## config.mk

```make
export PLATFORM = asap7
export DESIGN_NAME = fifo_stream_reader
export DESIGN_NICKNAME = d
export VERILOG_FILES = /design/src/rtl/fifo_stream_reader.sv
export SDC_FILE = /design/constraint.sdc
export NUM_CORES = 1
export LEC_CHECK = 0
export BUFFER_PORTS_ARGS = -buffer_cell BUFx2_ASAP7_75t_R
export CAP_MARGIN = 40
export CORE_MARGIN = 2.5
export CORE_UTILIZATION = 47
export CORNER = TC
export CTS_CLUSTER_SIZE = 40
export DETAILED_ROUTE_END_ITERATION = 10
export MAX_ROUTING_LAYER = M5
export PLACE_DENSITY = 0.77
export SETUP_SLACK_MARGIN = 30.0
export SKIP_LAST_GASP = 1
export SLEW_MARGIN = 40
export SYNTH_ARGS = -nofsm -noshare
export SYNTH_HDL_FRONTEND = slang
export SYNTH_SLANG_ARGS = --single-unit
```

## constraint.sdc

```tcl
# times in ps, capacitances in fF
create_clock -name rd_clk -period 890 [get_ports rd_clk]
set_input_delay 222.5 -clock rd_clk [delete_from_list [all_inputs] [get_ports rd_clk]]
set_output_delay 222.5 -clock rd_clk [all_outputs]
set_load 2 [all_outputs]
```

## src/rtl/fifo_stream_reader.sv

```systemverilog
// Read-side drain stage for the cascaded FIFO: turns the one-cycle-latency read
// port into a valid/ready stream through a credit-gated prefetch buffer.
module fifo_stream_reader #(
  parameter int DATA_W    = 36,
  parameter int BUF_DEPTH = 4,
  parameter int CNT_W     = 32
) (
  input  logic              rd_clk,
  input  logic              rst_n,
  input  logic [DATA_W-1:0] fifo_dout,
  input  logic              fifo_empty,
  output logic              fifo_rd_en,
  input  logic              drain_en,
  output logic [DATA_W-1:0] out_data,
  output logic              out_valid,
  input  logic              out_ready,
  output logic [CNT_W-1:0]  word_cnt
);

  localparam int PTR_W = $clog2(BUF_DEPTH);
  localparam int CRD_W = PTR_W + 1;
  localparam logic [CRD_W-1:0] DEPTH_CRD = CRD_W'(BUF_DEPTH);

  logic              pending;
  logic [CRD_W-1:0]  count;
  logic [PTR_W-1:0]  wr_ptr;
  logic [PTR_W-1:0]  rd_ptr;
  logic [DATA_W-1:0] buf_mem [BUF_DEPTH];
  logic [CRD_W-1:0]  credits_used;
  logic              pop;

  // The in-flight read holds a credit; a same-cycle pop frees nothing, which
  // keeps out_ready off the combinational path to fifo_rd_en.
  assign credits_used = count + CRD_W'(pending);
  assign fifo_rd_en   = rst_n & drain_en & ~fifo_empty & (credits_used < DEPTH_CRD);
  assign out_valid    = (count != '0);
  assign pop          = out_valid & out_ready;
  assign out_data     = buf_mem[rd_ptr];

  always_ff @(posedge rd_clk or negedge rst_n) begin
    if (!rst_n) begin
      pending  <= 1'b0;
      count    <= '0;
      wr_ptr   <= '0;
      rd_ptr   <= '0;
      word_cnt <= '0;
    end else begin
      pending <= fifo_rd_en;
      count   <= count + CRD_W'(pending) - CRD_W'(pop);
      if (pending) begin
        wr_ptr <= wr_ptr + PTR_W'(1);
      end
      if (pop) begin
        rd_ptr   <= rd_ptr + PTR_W'(1);
        word_cnt <= word_cnt + CNT_W'(1);
      end
    end
  end

  // Entries are cleared so out_data never carries X after reset.
  always_ff @(posedge rd_clk or negedge rst_n) begin
    if (!rst_n) begin
      for (int i = 0; i < BUF_DEPTH; i++) begin
        buf_mem[i] <= '0;
      end
    end else if (pending) begin
      buf_mem[wr_ptr] <= fifo_dout;
    end
  end

endmodule

```

==> Word-level counts from Yosys, hierarchy flattened <==
Index checks and enable logic that the tools add are counted.
{ "totals": {"ff_bits": 184, "latchBits": 0, "ram_bits": 0, "romBits": 0, "in_bits": 41, "output_inout_bits": 70, "elab_cells": 33, "mem_count": 0} }
{ "classes": {"n_addsub": 5, "n_mul": 0, "div": 0, "magnitude_cmp": 4, "eq_ne": 0, "shift": 0, "mux": 6, "bitwise": 7, "reduce_logical": 2} }
{ "op_table": {"columns": ["op", "count"], "rows": [
  ["$bwmux 144", 1],
  ["$mux 36", 3],
  ["$bmux 36 s2", 1],
  ["$demux 36 s2", 1],
  ["$add 32x1->32 const B", 1],
  ["$ge 3x3->1 const B", 2],
  ["$not 2->3", 2],
  ["$add 2x1->2 const B", 2],
  ["$and 1x1->1", 4],
  ["$add 3x1->3", 1],
  ["$lt 3x1->1 const B", 1],
  ["$lt 3x3->1 const B", 1],
  ["$reduce_bool 3->1", 1],
  ["$sub 3x1->3", 1],
  ["$logic_and 1x1->1", 1],
  ["$not 1->1", 1]
]} }

==> Depth between registers and ports, before layout <==
Gate-level depths: netlist (run 1).
{ "logic_depth": {"word_depth": 6, "mapped_depth": 7, "mapped_depth_nobuf": 5} }

==> Worst setup path before layout (run 1) <==
Ideal clock, no wire load.
{ "synth_timing": {"path_type": "input port to output port", "from": "input port fifo_empty", "to": "output port fifo_rd_en", "arrival_time_ps": 264.8, "required_time_ps": 667.5, "slack_ps": 402.7, "stages": 2, "path_buffers": 0, "cell_sequence": "INVx1 AND4x1"} }
{ "synth_via": {"elab_chain_cells": 3} }
{ "synth_rtl": {"columns": ["item", "line_no", "text"], "rows": [
  ["start, declared", "11", "input logic fifo_empty,"],
  ["$not 1->1", "35", "assign fifo_rd_en = rst_n & drain_en & ~fifo_empty & (credits_used < DEPTH_CRD);"],
  ["$and 1x1->1 (2 in a row)", "35", null],
  ["end, declared", "12", "output logic fifo_rd_en,"]
]} }
No other way between the ends.

==> Final worst setup path (run 1) <==
{ "layout_timing": {"from": "input port rst_n", "to": "output port fifo_rd_en"} }
{ "layout_via": {"elab_chain_cells": 3} }
{ "layout_rtl": {"columns": ["item", "line_no", "text"], "rows": [
  ["start, declared", "9", "input logic rst_n,"],
  ["$and 1x1->1 (3 in a row)", "35", null]
]} }
No other way between the ends.

==> qor.yml, run 1 <==
clock_network:
  clock_sink_count: 184
  cts-root-buf: "BUFx4_ASAP7_75t_R"
  ctsResizeCount: 0
  clkTransAtPathRegs_ps: 19
  postCtsSetupRepairBufs: 0
  tritoncts.num_buffers: 17
  clk_path_buf_depth: 2
  insertion_delay_ps: 89
  h-tree-depth: 4
  hold_buffers: 0
  cts_tree: "built"
yosys:
  synth.area.top_cells: "DFFASRHQNx1_ASAP7_75t_R (52%), AO21x1_ASAP7_75t_R (14%), NOR2x1_ASAP7_75t_R (12%), INVx1_ASAP7_75t_R (3.7%), XNOR2x2_ASAP7_75t_R (3.6%)"
  synth_top_area_share: 0.522
  async_reset_ff_frac: 1.00
  ys_ff_latch: 184
  post-synth-top-count-cell: "AO21x1_ASAP7_75t_R"
  synth-warning-count: 1
  synthesized_area_um2: 134
  dominantRegCellSynth: "DFFASRHQNx1_ASAP7_75t_R"
  syn_inst: 929
  yosysUniqueCellTypes: 22
  synth_top_cells_by_count: "AO21x1_ASAP7_75t_R (216), DFFASRHQNx1_ASAP7_75t_R (184), NOR2x1_ASAP7_75t_R (183), INVx1_ASAP7_75t_R (112), BUFx2_ASAP7_75t_R (56)"
  syn-mean-instance-area_um2: 0.144
  seq_area_frac_synth: 0.522
  synth_area_leader_cell: "DFFASRHQNx1_ASAP7_75t_R"
routing:
  wl_m4_um: 296
  drt_iter0_markers: 212
  drcViolationCount: 0
  vias: 8616
  dr_wl_m3_um: 1230
  route.detailed.wl_per_inst_um: 1.94
  drt_pass1_iterations: 4
  m2_length_um: 990
  post_drt_via_cell_ratio: 6.44
  route.antenna.remaining_nets: 0
  drt_wl_total_um: 2590
power_and_ir_drop:
  peakVddDrop_v: 0.00205
  cellPowerDensity_nw_per_um2: 7490
  power.leakage_nw: 97.2
global_routing:
  top_usage_layer: "M2"
  maximum_number_of_pins_on_one_net_before_global_route_repair: 81
  vias_in_the_first_global_route: 8011
  grt_util_all_layers: 0.0862
  grt_util_m2: 0.148
  grtUsagem4: 0.0321
  grt_pass1_wl_um: 4140
  grt_util_m3: 0.128
  grt.overflow.total: 0
setup_path:
  worst_ep_required_time_ps: 668
  timing_worst_setup_path_type: "in2out"
  critPathMaxStageDelay_ps: 57
  cp.arrival_ps: 385
  critical-path-slowest-cell: "AND4x1_ASAP7_75t_R"
  cp_top_family: "buffers and inverters"
  cp-end-kind: "output port"
  cp-start-kind: "input pin"
  timing.critical_path.cells: "BUFx5 -> AND4x1 -> BUFx2"
  crit_buf_inv: 2
  largest_fanout_of_any_net_on_the_critical_path: 51
sta:
  finClkSkew_ps: 9.32
  period_needed_ps: 608
  tcrit_tclk_final: 0.683
  relative_slew_margins: 0.464
  final_max_slew_viol_count: 0
  fmax_mhz: 1650
  final_report_setup_violation_count: 0
  hold_violations: 0
  worstMarginPinSlew_ps: 172
  setup_total_negative_slack_ps: 0
  rsz0062_at_grt: "no"
place:
  gp_congestion: 0.563
  placement.io_buffers: 110
  dpl.cell_count: 1306
  detailed_place_hpwl_um: 1760
die:
  floorplan.initialDensity: 0.483
  fp.coreArea_um2: 277
  die_h_um: 21.9
  die_ar_um2: 478
  pin_count: 111
  die_width_um: 21.9
  std_cell_rows: 61
finish:
  design.final.nets: 1244
  fraction_of_final_layout_cells_with_drive_strength_greater_than_1: 0.197
  antennaDiodeCount: 0
  areaGrowthSynthToFinish_pct: 18.8
  finalNonFillerCells: 1338
flow_run:
  maxCapViolations: 0
worst_hold_path:
  hp-class: "reg2reg"
run_status:
  outcome: "complete, no violations"
-- path summary, 6_finish.rpt --
path / from / to / slack (ps) / cells past startpoint
worst min-delay path: word_cnt[31] / word_cnt[31] / 65 / 2
max in group asynchronous: rst_n / buf_mem[75] / 578 / 3
worst max-delay path: rst_n / fifo_rd_en / 282 / 3
worst min register to register: word_cnt[31] / word_cnt[31] / 65 / 2
worst max register to register: word_cnt[4] / word_cnt[27] / 555 / 5
min in group asynchronous: rst_n / buf_mem[78] / 132 / 1
-- final cells by class --
class	instances	area, um2
clock buffer	19	3.78
clock inverter	13	3.22
fill	1500	118
inverter	112	4.90
multi-input combinational	576	54.8
sequential	184	69.8
tap	122	3.56
tie	184	8.05
timing repair buffer	128	10.6
-- power by group --
group          switching, mW  internal [mW]  total, mW
Combinational          0.245          0.279      0.525
Sequential            0.0858          0.370      0.456
Clock                  0.108          0.100      0.208
-- sequential cells by signal (all words and copies together) (netlist names) --
| name | cells |
|---|---|
| wr_ptr | 2 |
| buf_mem | 144 |
| rd_ptr | 2 |
| pending | 1 |
| count | 3 |
| word_cnt | 32 |
-- worst register-to-register path, delay by kind of cell, from the launching register on --
kind          cells  stage delay (ps)
flops             1               78
xor+xnor          1               15
simple gates      4              222
-- kinds of logic after synthesis --
family,synth area share
xor+xnor,0.0437
simple gates,0.189
buf+inv,0.0673
compound gates,0.178
flops,0.522
other cells,0.000328
-- per-stage QoR --
stage	power (mW)	hold WS (ps)	area, um2	setup slack [ps]	utilization
CTS	1.20	65.6	159	302	0.573
detailed placement	0.991	66.0	152	304	0.548
finish	1.19	65.2	159	282	0.573
global route	1.24	67.9	159	283	0.573
floorplan	0.874	62.9	142	403	-
global placement	0.977	65.2	150	304	0.544
-- metal layers --
metal,up-vias,part of all wire
M7,-,0
M4,85,0.11
M1,3368,-
M3,454,0.47
M6,0,0
M2,4709,0.38
M5,0,0.030
-- layout by cell type, fill, tap and decap left out, drive strengths merged --
master	count
AND2	3
AND3	7
AND4	1
AO21	216
AOI21	1
BUF	147
CKINVDC	8
DFFASRHQN	184
INV	117
NAND2	39
NOR2	183
OA21	3
OA211	36
OAI21	2
OR2	3
OR3	23
OR4	15
OR5	8
TIEHI	184
XNOR2	34
XOR2	2
Note: power is estimated with default switching activity, not from simulation.
==> inputs of run 2 (changes only) <==
Clock period 890 ps to 580 ps, I/O delays scaled along.
==> qor.yml, run 2 (synthesized netlist as in run 1, its figures left out) <==
run_status:
  outcome: "complete, no violations"
sta:
  hold_violations: 0  # unchanged
  final_max_slew_viol_count: 0  # unchanged
  final_report_setup_violation_count: 0  # unchanged
  relative_slew_margins: 0.536  # +0.0719
  fin_ws_ps: 78.6  # -204 ps
  setup_total_negative_slack_ps: 0  # unchanged
  period_needed_ps: 501
  finalHoldWorstSlack_ps: 61.4  # -3.82 ps
  fmax_mhz: 1990
  tcrit_tclk_final: 0.865
  finClkSkew_ps: 7.73  # -1.59 ps
  rsz0062_at_grt: "no"
  worstMarginPinSlew_ps: 149  # -23.0 ps
power_and_ir_drop:
  cellPowerDensity_nw_per_um2: 11400  # +52%
  power.leakage_nw: 102  # +4.5%
  peakVddDrop_v: 0.00453  # +120%
  totalPowerFinal_mw: 1.83  # +54%
clock_network:
  cts_tree: "built"
  clk_path_buf_depth: 2  # unchanged
  h-tree-depth: 4  # unchanged
  insertion_delay_ps: 88  # -2 ps
  cts-root-buf: "BUFx4_ASAP7_75t_R"
  hold_buffers: 0  # unchanged
  postCtsSetupRepairBufs: 0  # unchanged
  tritoncts.num_buffers: 17  # unchanged
  ctsResizeCount: 0  # unchanged
  clkTransAtPathRegs_ps: 20  # about the same
  clock_sink_count: 184  # unchanged
routing:
  drt_wl_total_um: 2600  # +0.12%
  drt_iter0_markers: 193  # -9.0%
  vias: 8625  # +0.10%
  dr_wl_m3_um: 1200  # -2.2%
  drcViolationCount: 0  # unchanged
  post_drt_via_cell_ratio: 6.45  # +0.10%
  route.antenna.remaining_nets: 0  # unchanged
  route.detailed.wl_per_inst_um: 1.94  # +0.12%
  wl_m4_um: 303  # +2.4%
  m2_length_um: 1000  # +1.2%
  drt_pass1_iterations: 4  # unchanged
setup_path:
  timing_worst_setup_path_type: "reg2out"
  cp-start-kind: "flop"
  cp-end-kind: "output port"
  worst_ep_required_time_ps: 435  # -232 ps
  crit_buf_inv: 3  # +1
  cp.arrival_ps: 356  # -29 ps
  timing.critical_path.cells: "INVx1 -> BUFx3 -> OA211x2 -> AO21x1 -> BUFx2"
  critPathMaxStageDelay_ps: 60  # +3 ps
  largest_fanout_of_any_net_on_the_critical_path: 20  # -61%
  critical-path-slowest-cell: "DFFASRHQNx1_ASAP7_75t_R"
  cp_top_family: "buffers and inverters"
finish:
  max_flop_register: "buf_mem"
  largest_register_ffs: 144  # unchanged
  largestRegisters: "buf_mem (144), word_cnt (32), count (3)"
  finalNonFillerCells: 1338  # unchanged
  final_core_utilization: 0.580  # +0.00654
  fraction_of_final_layout_cells_with_drive_strength_greater_than_1: 0.197  # unchanged
  antennaDiodeCount: 0  # unchanged
  mostFrequentLayoutCells: "AO21x1_ASAP7_75t_R (216), DFFASRHQNx1_ASAP7_75t_R (184), TIEHIx1_ASAP7_75t_R (184)"
  layout.cells.most_common: "AO21x1_ASAP7_75t_R"
  fillerInstances: 1460  # -2.7%
  final_cell_area_um2: 160  # +1.1%
  areaGrowthSynthToFinish_pct: 20.1
  design.final.nets: 1244  # unchanged
place:
  placement.io_buffers: 110  # unchanged
  dpl.cell_count: 1298  # -0.61%
  postPlaceCellArea_um2: 150  # -0.89%
  gp_congestion: 0.551  # -2.1%
  detailed_place_hpwl_um: 1740  # -1.4%
  place_ws_ps: 161  # -143 ps
worst_hold_path:
  hp-class: "in2async"
die:
  floorplan.initialDensity: 0.483  # unchanged
  std_cell_rows: 61  # unchanged
  pin_count: 111  # unchanged
  die_h_um: 21.9  # unchanged
  fp.coreArea_um2: 277  # unchanged
  die_ar_um2: 478  # unchanged
  die_width_um: 21.9  # unchanged
global_routing:
  grt_util_all_layers: 0.0860  # -0.000245
  grt_pass1_wl_um: 4180  # +0.82%
  vias_in_the_first_global_route: 8016  # +0.062%
  maximum_number_of_pins_on_one_net_before_global_route_repair: 147  # +81%
  grt.overflow.total: 0  # unchanged
flow_run:
  maxCapViolations: 0  # unchanged
## run 2: cell types whose count changed in the layout (fill, tap and decap cells not counted), sizes merged
cell	change
BUF	-1
CKINVDC	+1
## run 2: path summary, 6_finish.rpt
| check | startpoint | end | slack (ps) | cells after the start |
|---|---|---|---|---|
| worst max-delay path | rd_ptr[1] | out_data[15] | 79 | 5 |
| worst min-delay path | rst_n | buf_mem[6] | 61 | 1 |
| worst max register to register | word_cnt[4] | word_cnt[27] | 244 | 5 |
| worst min register to register | word_cnt[31] | word_cnt[31] | 66 | 2 |
| max in group asynchronous | rst_n | buf_mem[82] | 357 | 3 |
| min in group rd_clk | word_cnt[31] | word_cnt[31] | 66 | 2 |
## run 2: power breakdown
part / leakage [nW] / total (mW) / internal (mW) / switching (mW)
combinational: 62.8 / 0.815 / 0.438 / 0.377
sequential: 30.9 / 0.700 / 0.567 / 0.132
clock: 7.85 / 0.316 / 0.147 / 0.169
## run 2: cell type report
cell class / count / area (um2) / area share
Multi-Input combinational cell: 576 / 54.8 / 0.341
Sequential cell: 184 / 69.8 / 0.435
Clock inverter: 14 / 3.63 / 0.0226
Tie cell: 184 / 8.05 / 0.0502
Tap cell: 122 / 3.56 / 0.0222
Clock buffer: 18 / 3.54 / 0.0221
Timing Repair Buffer: 128 / 12.2 / 0.0762
Inverter: 112 / 4.90 / 0.0305
## run 2: routing by layer
layer | up-vias | share of wire | GRT usage
M7 | - | 0 | -
M6 | 0 | 0 | -
M5 | 0 | 0.035 | 0.0174
M4 | 73 | 0.12 | 0.0310
M3 | 446 | 0.46 | 0.124
M2 | 4739 | 0.39 | 0.152
M1 | 3367 | - | -
==> inputs of run 3 (changes only) <==
Settings changed: ABC_AREA set to 1.
==> qor.yml, run 3 <==
power_and_ir_drop:
  cellPowerDensity_nw_per_um2: 11200  # -2.0%
  power.leakage_nw: 107  # +5.1%
  clock_power_share: 0.160  # -0.013
  swShare: 0.369  # -0.000844
  peakVddDrop_v: 0.00441  # -2.7%
  p_seq_frac: 0.375  # -0.007
  totalPowerFinal_mw: 1.83  # about the same
  reported_net_switching_power_uw: 676  # -0.19%
  power_frac_comb: 0.465  # +0.020
  cellInternalPower_mw: 1.15  # +0.17%
routing:
  drt_wl_total_um: 2830  # +9.1%
  route.antenna.remaining_nets: 0  # unchanged
  drcViolationCount: 0  # unchanged
  drt_pass1_iterations: 3  # -1
  drt_iter0_markers: 217  # +12%
  m2_length_um: 1050  # +5.2%
  route.detailed.wl_per_inst_um: 2.07  # +6.9%
  wl_m4_um: 302  # -0.33%
  dr_wl_m3_um: 1370  # +14%
  post_drt_via_cell_ratio: 6.57  # +2.0%
  vias: 8972  # +4.0%
sta:
  setup_total_negative_slack_ps: 0  # unchanged
  worstMarginPinSlew_ps: 154  # +5.84 ps
  period_needed_ps: 506  # +4.83 ps
  relative_slew_margins: 0.517  # -0.0182
  final_report_setup_violation_count: 0  # unchanged
  finalHoldWorstSlack_ps: 64.8  # +3.42 ps
  rsz0062_at_grt: "no"
  final_max_slew_viol_count: 0  # unchanged
  hold_violations: 0  # unchanged
  tcrit_tclk_final: 0.873  # +0.00833
  fmax_mhz: 1980  # -0.95%
  finClkSkew_ps: 6.88  # -0.852 ps
clock_network:
  cts-root-buf: "BUFx4_ASAP7_75t_R"
  ctsResizeCount: 0  # unchanged
  tritoncts.num_buffers: 17  # unchanged
  h-tree-depth: 4  # unchanged
  insertion_delay_ps: 88  # about the same
  clkTransAtPathRegs_ps: 18  # -2 ps
  clock_sink_count: 184  # unchanged
  cts_tree: "built"
  postCtsSetupRepairBufs: 0  # unchanged
  clk_path_buf_depth: 2  # unchanged
  hold_buffers: 0  # unchanged
global_routing:
  grt.overflow.total: 0  # unchanged
  maximum_number_of_pins_on_one_net_before_global_route_repair: 87  # -41%
  vias_in_the_first_global_route: 8305  # +3.6%
  grt_util_all_layers: 0.0893  # +0.00328
  grt_pass1_wl_um: 4450  # +6.5%
setup_path:
  largest_fanout_of_any_net_on_the_critical_path: 19  # -5.0%
  critical-path-slowest-cell: "DFFASRHQNx1_ASAP7_75t_R"
  timing.critical_path.mode_cell: "AO21x1_ASAP7_75t_R"
  timing.critical_path.cells: "INVx1 -> BUFx3 -> AO21x1 -> AO21x1 -> NAND2x1 -> BUFx2"
  critPathMaxStageDelay_ps: 60  # about the same
  crit_buf_inv: 3  # unchanged
  timing_worst_setup_path_type: "reg2out"
  cp_top_family: "buffers and inverters"
  cp-end-kind: "output port"
  cp-start-kind: "flop"
  worst_ep_required_time_ps: 435  # about the same
  cp.arrival_ps: 361  # +5 ps
flow_run:
  maxCapViolations: 0  # unchanged
yosys:
  seq_area_frac_synth: 0.496  # -0.0266
  post-synth-top-count-cell: "AO21x1_ASAP7_75t_R"
  synth.area.top_cells: "DFFASRHQNx1_ASAP7_75t_R (50%), AO21x1_ASAP7_75t_R (16%), NOR2x1_ASAP7_75t_R (10%), NAND2x1_ASAP7_75t_R (6.9%), XOR2x2_ASAP7_75t_R (3.1%)"
  synthesized_area_um2: 141  # +5.4%
  synth_top_area_share: 0.496  # -0.0266
  synth_area_leader_cell: "DFFASRHQNx1_ASAP7_75t_R"
  syn_inst: 951  # +2.4%
  async_reset_ff_frac: 1.00  # unchanged
  yosysUniqueCellTypes: 29  # +32%
  synth_top_cells_by_count: "AO21x1_ASAP7_75t_R (254), DFFASRHQNx1_ASAP7_75t_R (184), NOR2x1_ASAP7_75t_R (167), NAND2x1_ASAP7_75t_R (111), INVx1_ASAP7_75t_R (50)"
  syn-mean-instance-area_um2: 0.148  # +2.9%
  dominantRegCellSynth: "DFFASRHQNx1_ASAP7_75t_R"
  ys_ff_latch: 184  # unchanged
  synth-warning-count: 1  # unchanged
die:
  die_width_um: 22.3  # +2.0%
  std_cell_rows: 63  # +3.3%
  die_ar_um2: 497  # +4.1%
  floorplan.initialDensity: 0.480  # -0.00262
  fp.coreArea_um2: 293  # +5.9%
  pin_count: 111  # unchanged
  die_h_um: 22.3  # +2.0%
finish:
  fraction_of_final_layout_cells_with_drive_strength_greater_than_1: 0.207  # +0.0101
  largestRegisters: "buf_mem (144), word_cnt (32), count (3)"
  design.final.nets: 1269  # +2.0%
  area_of_the_multi_input_gates_um2: 63.3  # +16%
  layout.area.seq_um2: 69.8  # unchanged
  antennaDiodeCount: 0  # unchanged
  mostFrequentLayoutCells: "AO21x1_ASAP7_75t_R (254), DFFASRHQNx1_ASAP7_75t_R (184), TIEHIx1_ASAP7_75t_R (184)"
  largest_register_ffs: 144  # unchanged
  layout.cells.most_common: "AO21x1_ASAP7_75t_R"
  areaGrowthSynthToFinish_pct: 16.4
  max_flop_register: "buf_mem"
  fillerInstances: 1489  # +2.0%
place:
  detailed_place_hpwl_um: 1980  # +14%
  gp_congestion: 0.579  # +5.1%
  placement.io_buffers: 110  # unchanged
run_status:
  outcome: "complete, no violations"
worst_hold_path:
  hp-class: "in2async"
-- run 3: changes by cell type after synthesis, sizes merged, moves of 6 or more --
cell and delta:
AO21 +38, INV -57, NAND2 +79, NAND3 +12, NOR2 -6, NOR3 +6
OA21 +33, OA211 -36, OR3 -21, OR4 -15, OR5 -8, XNOR2 -33
XOR2 +27
-- run 3: power by group through the flow --
stage,logic (mW),registers [mW],clock network (mW)
2_1_floorplan,0.692,0.680,0
3_3_place_gp,0.841,0.693,0
3_5_place_dp,0.860,0.694,0
4_1_cts,0.863,0.687,0.297
5_1_grt,0.903,0.696,0.309
6_report,0.852,0.686,0.293
-- run 3: per-layer routing --
layer  part of all wire  track usage  up-vias
M1                    -            -     3439
M2                 0.37        0.153     4970
M3                 0.48        0.135      483
M4                 0.11       0.0260       80
M5                0.036       0.0206        0
M6                    0            -        0
M7                    0            -        -
-- run 3: logic make-up after synthesis --
kind of cell | after synthesis | synth area share
simple gates | 325 | 0.222
compound gates | 301 | 0.193
flops | 184 | 0.496
buf+inv | 110 | 0.0541
xor+xnor | 30 | 0.0344
other cells | 1 | 0.000311
-- run 3: stage by stage --
stage | util | instance area (um2) | setup WS (ps) | cells
after global routing | 0.559 | 164 | 52.9 | 1365
after floorplan | - | 149 | 245 | 1134
after global placement | 0.534 | 157 | 152 | 1328
after detailed placement | 0.538 | 158 | 150 | 1332
after CTS | 0.556 | 163 | 70.6 | 1362
final | 0.559 | 164 | 73.7 | 1365
-- run 3: path summary, 6_finish.rpt --
| path | from | end | slack, ps | cells after the start |
|---|---|---|---|---|
| min in group rd_clk | buf_mem[0] | buf_mem[0] | 69 | 2 |
| worst max register to register | count[0] | word_cnt[19] | 222 | 6 |
| worst max-delay path | rd_ptr[0] | out_data[6] | 74 | 6 |
| worst min register to register | buf_mem[0] | buf_mem[0] | 69 | 2 |
| max in group asynchronous | rst_n | word_cnt[18] | 339 | 3 |
| worst min-delay path | rst_n | buf_mem[53] | 65 | 1 |
-- run 3: final cells by class --
cell class | count | area share
clock buffers | 19 | 0.0231
clock inverters | 11 | 0.00935
inverters | 55 | 0.0152
multi-input cells | 656 | 0.387
flip-flops and latches | 184 | 0.426
well taps | 126 | 0.0224
tie cells | 184 | 0.0492
repair buffers | 130 | 0.0681
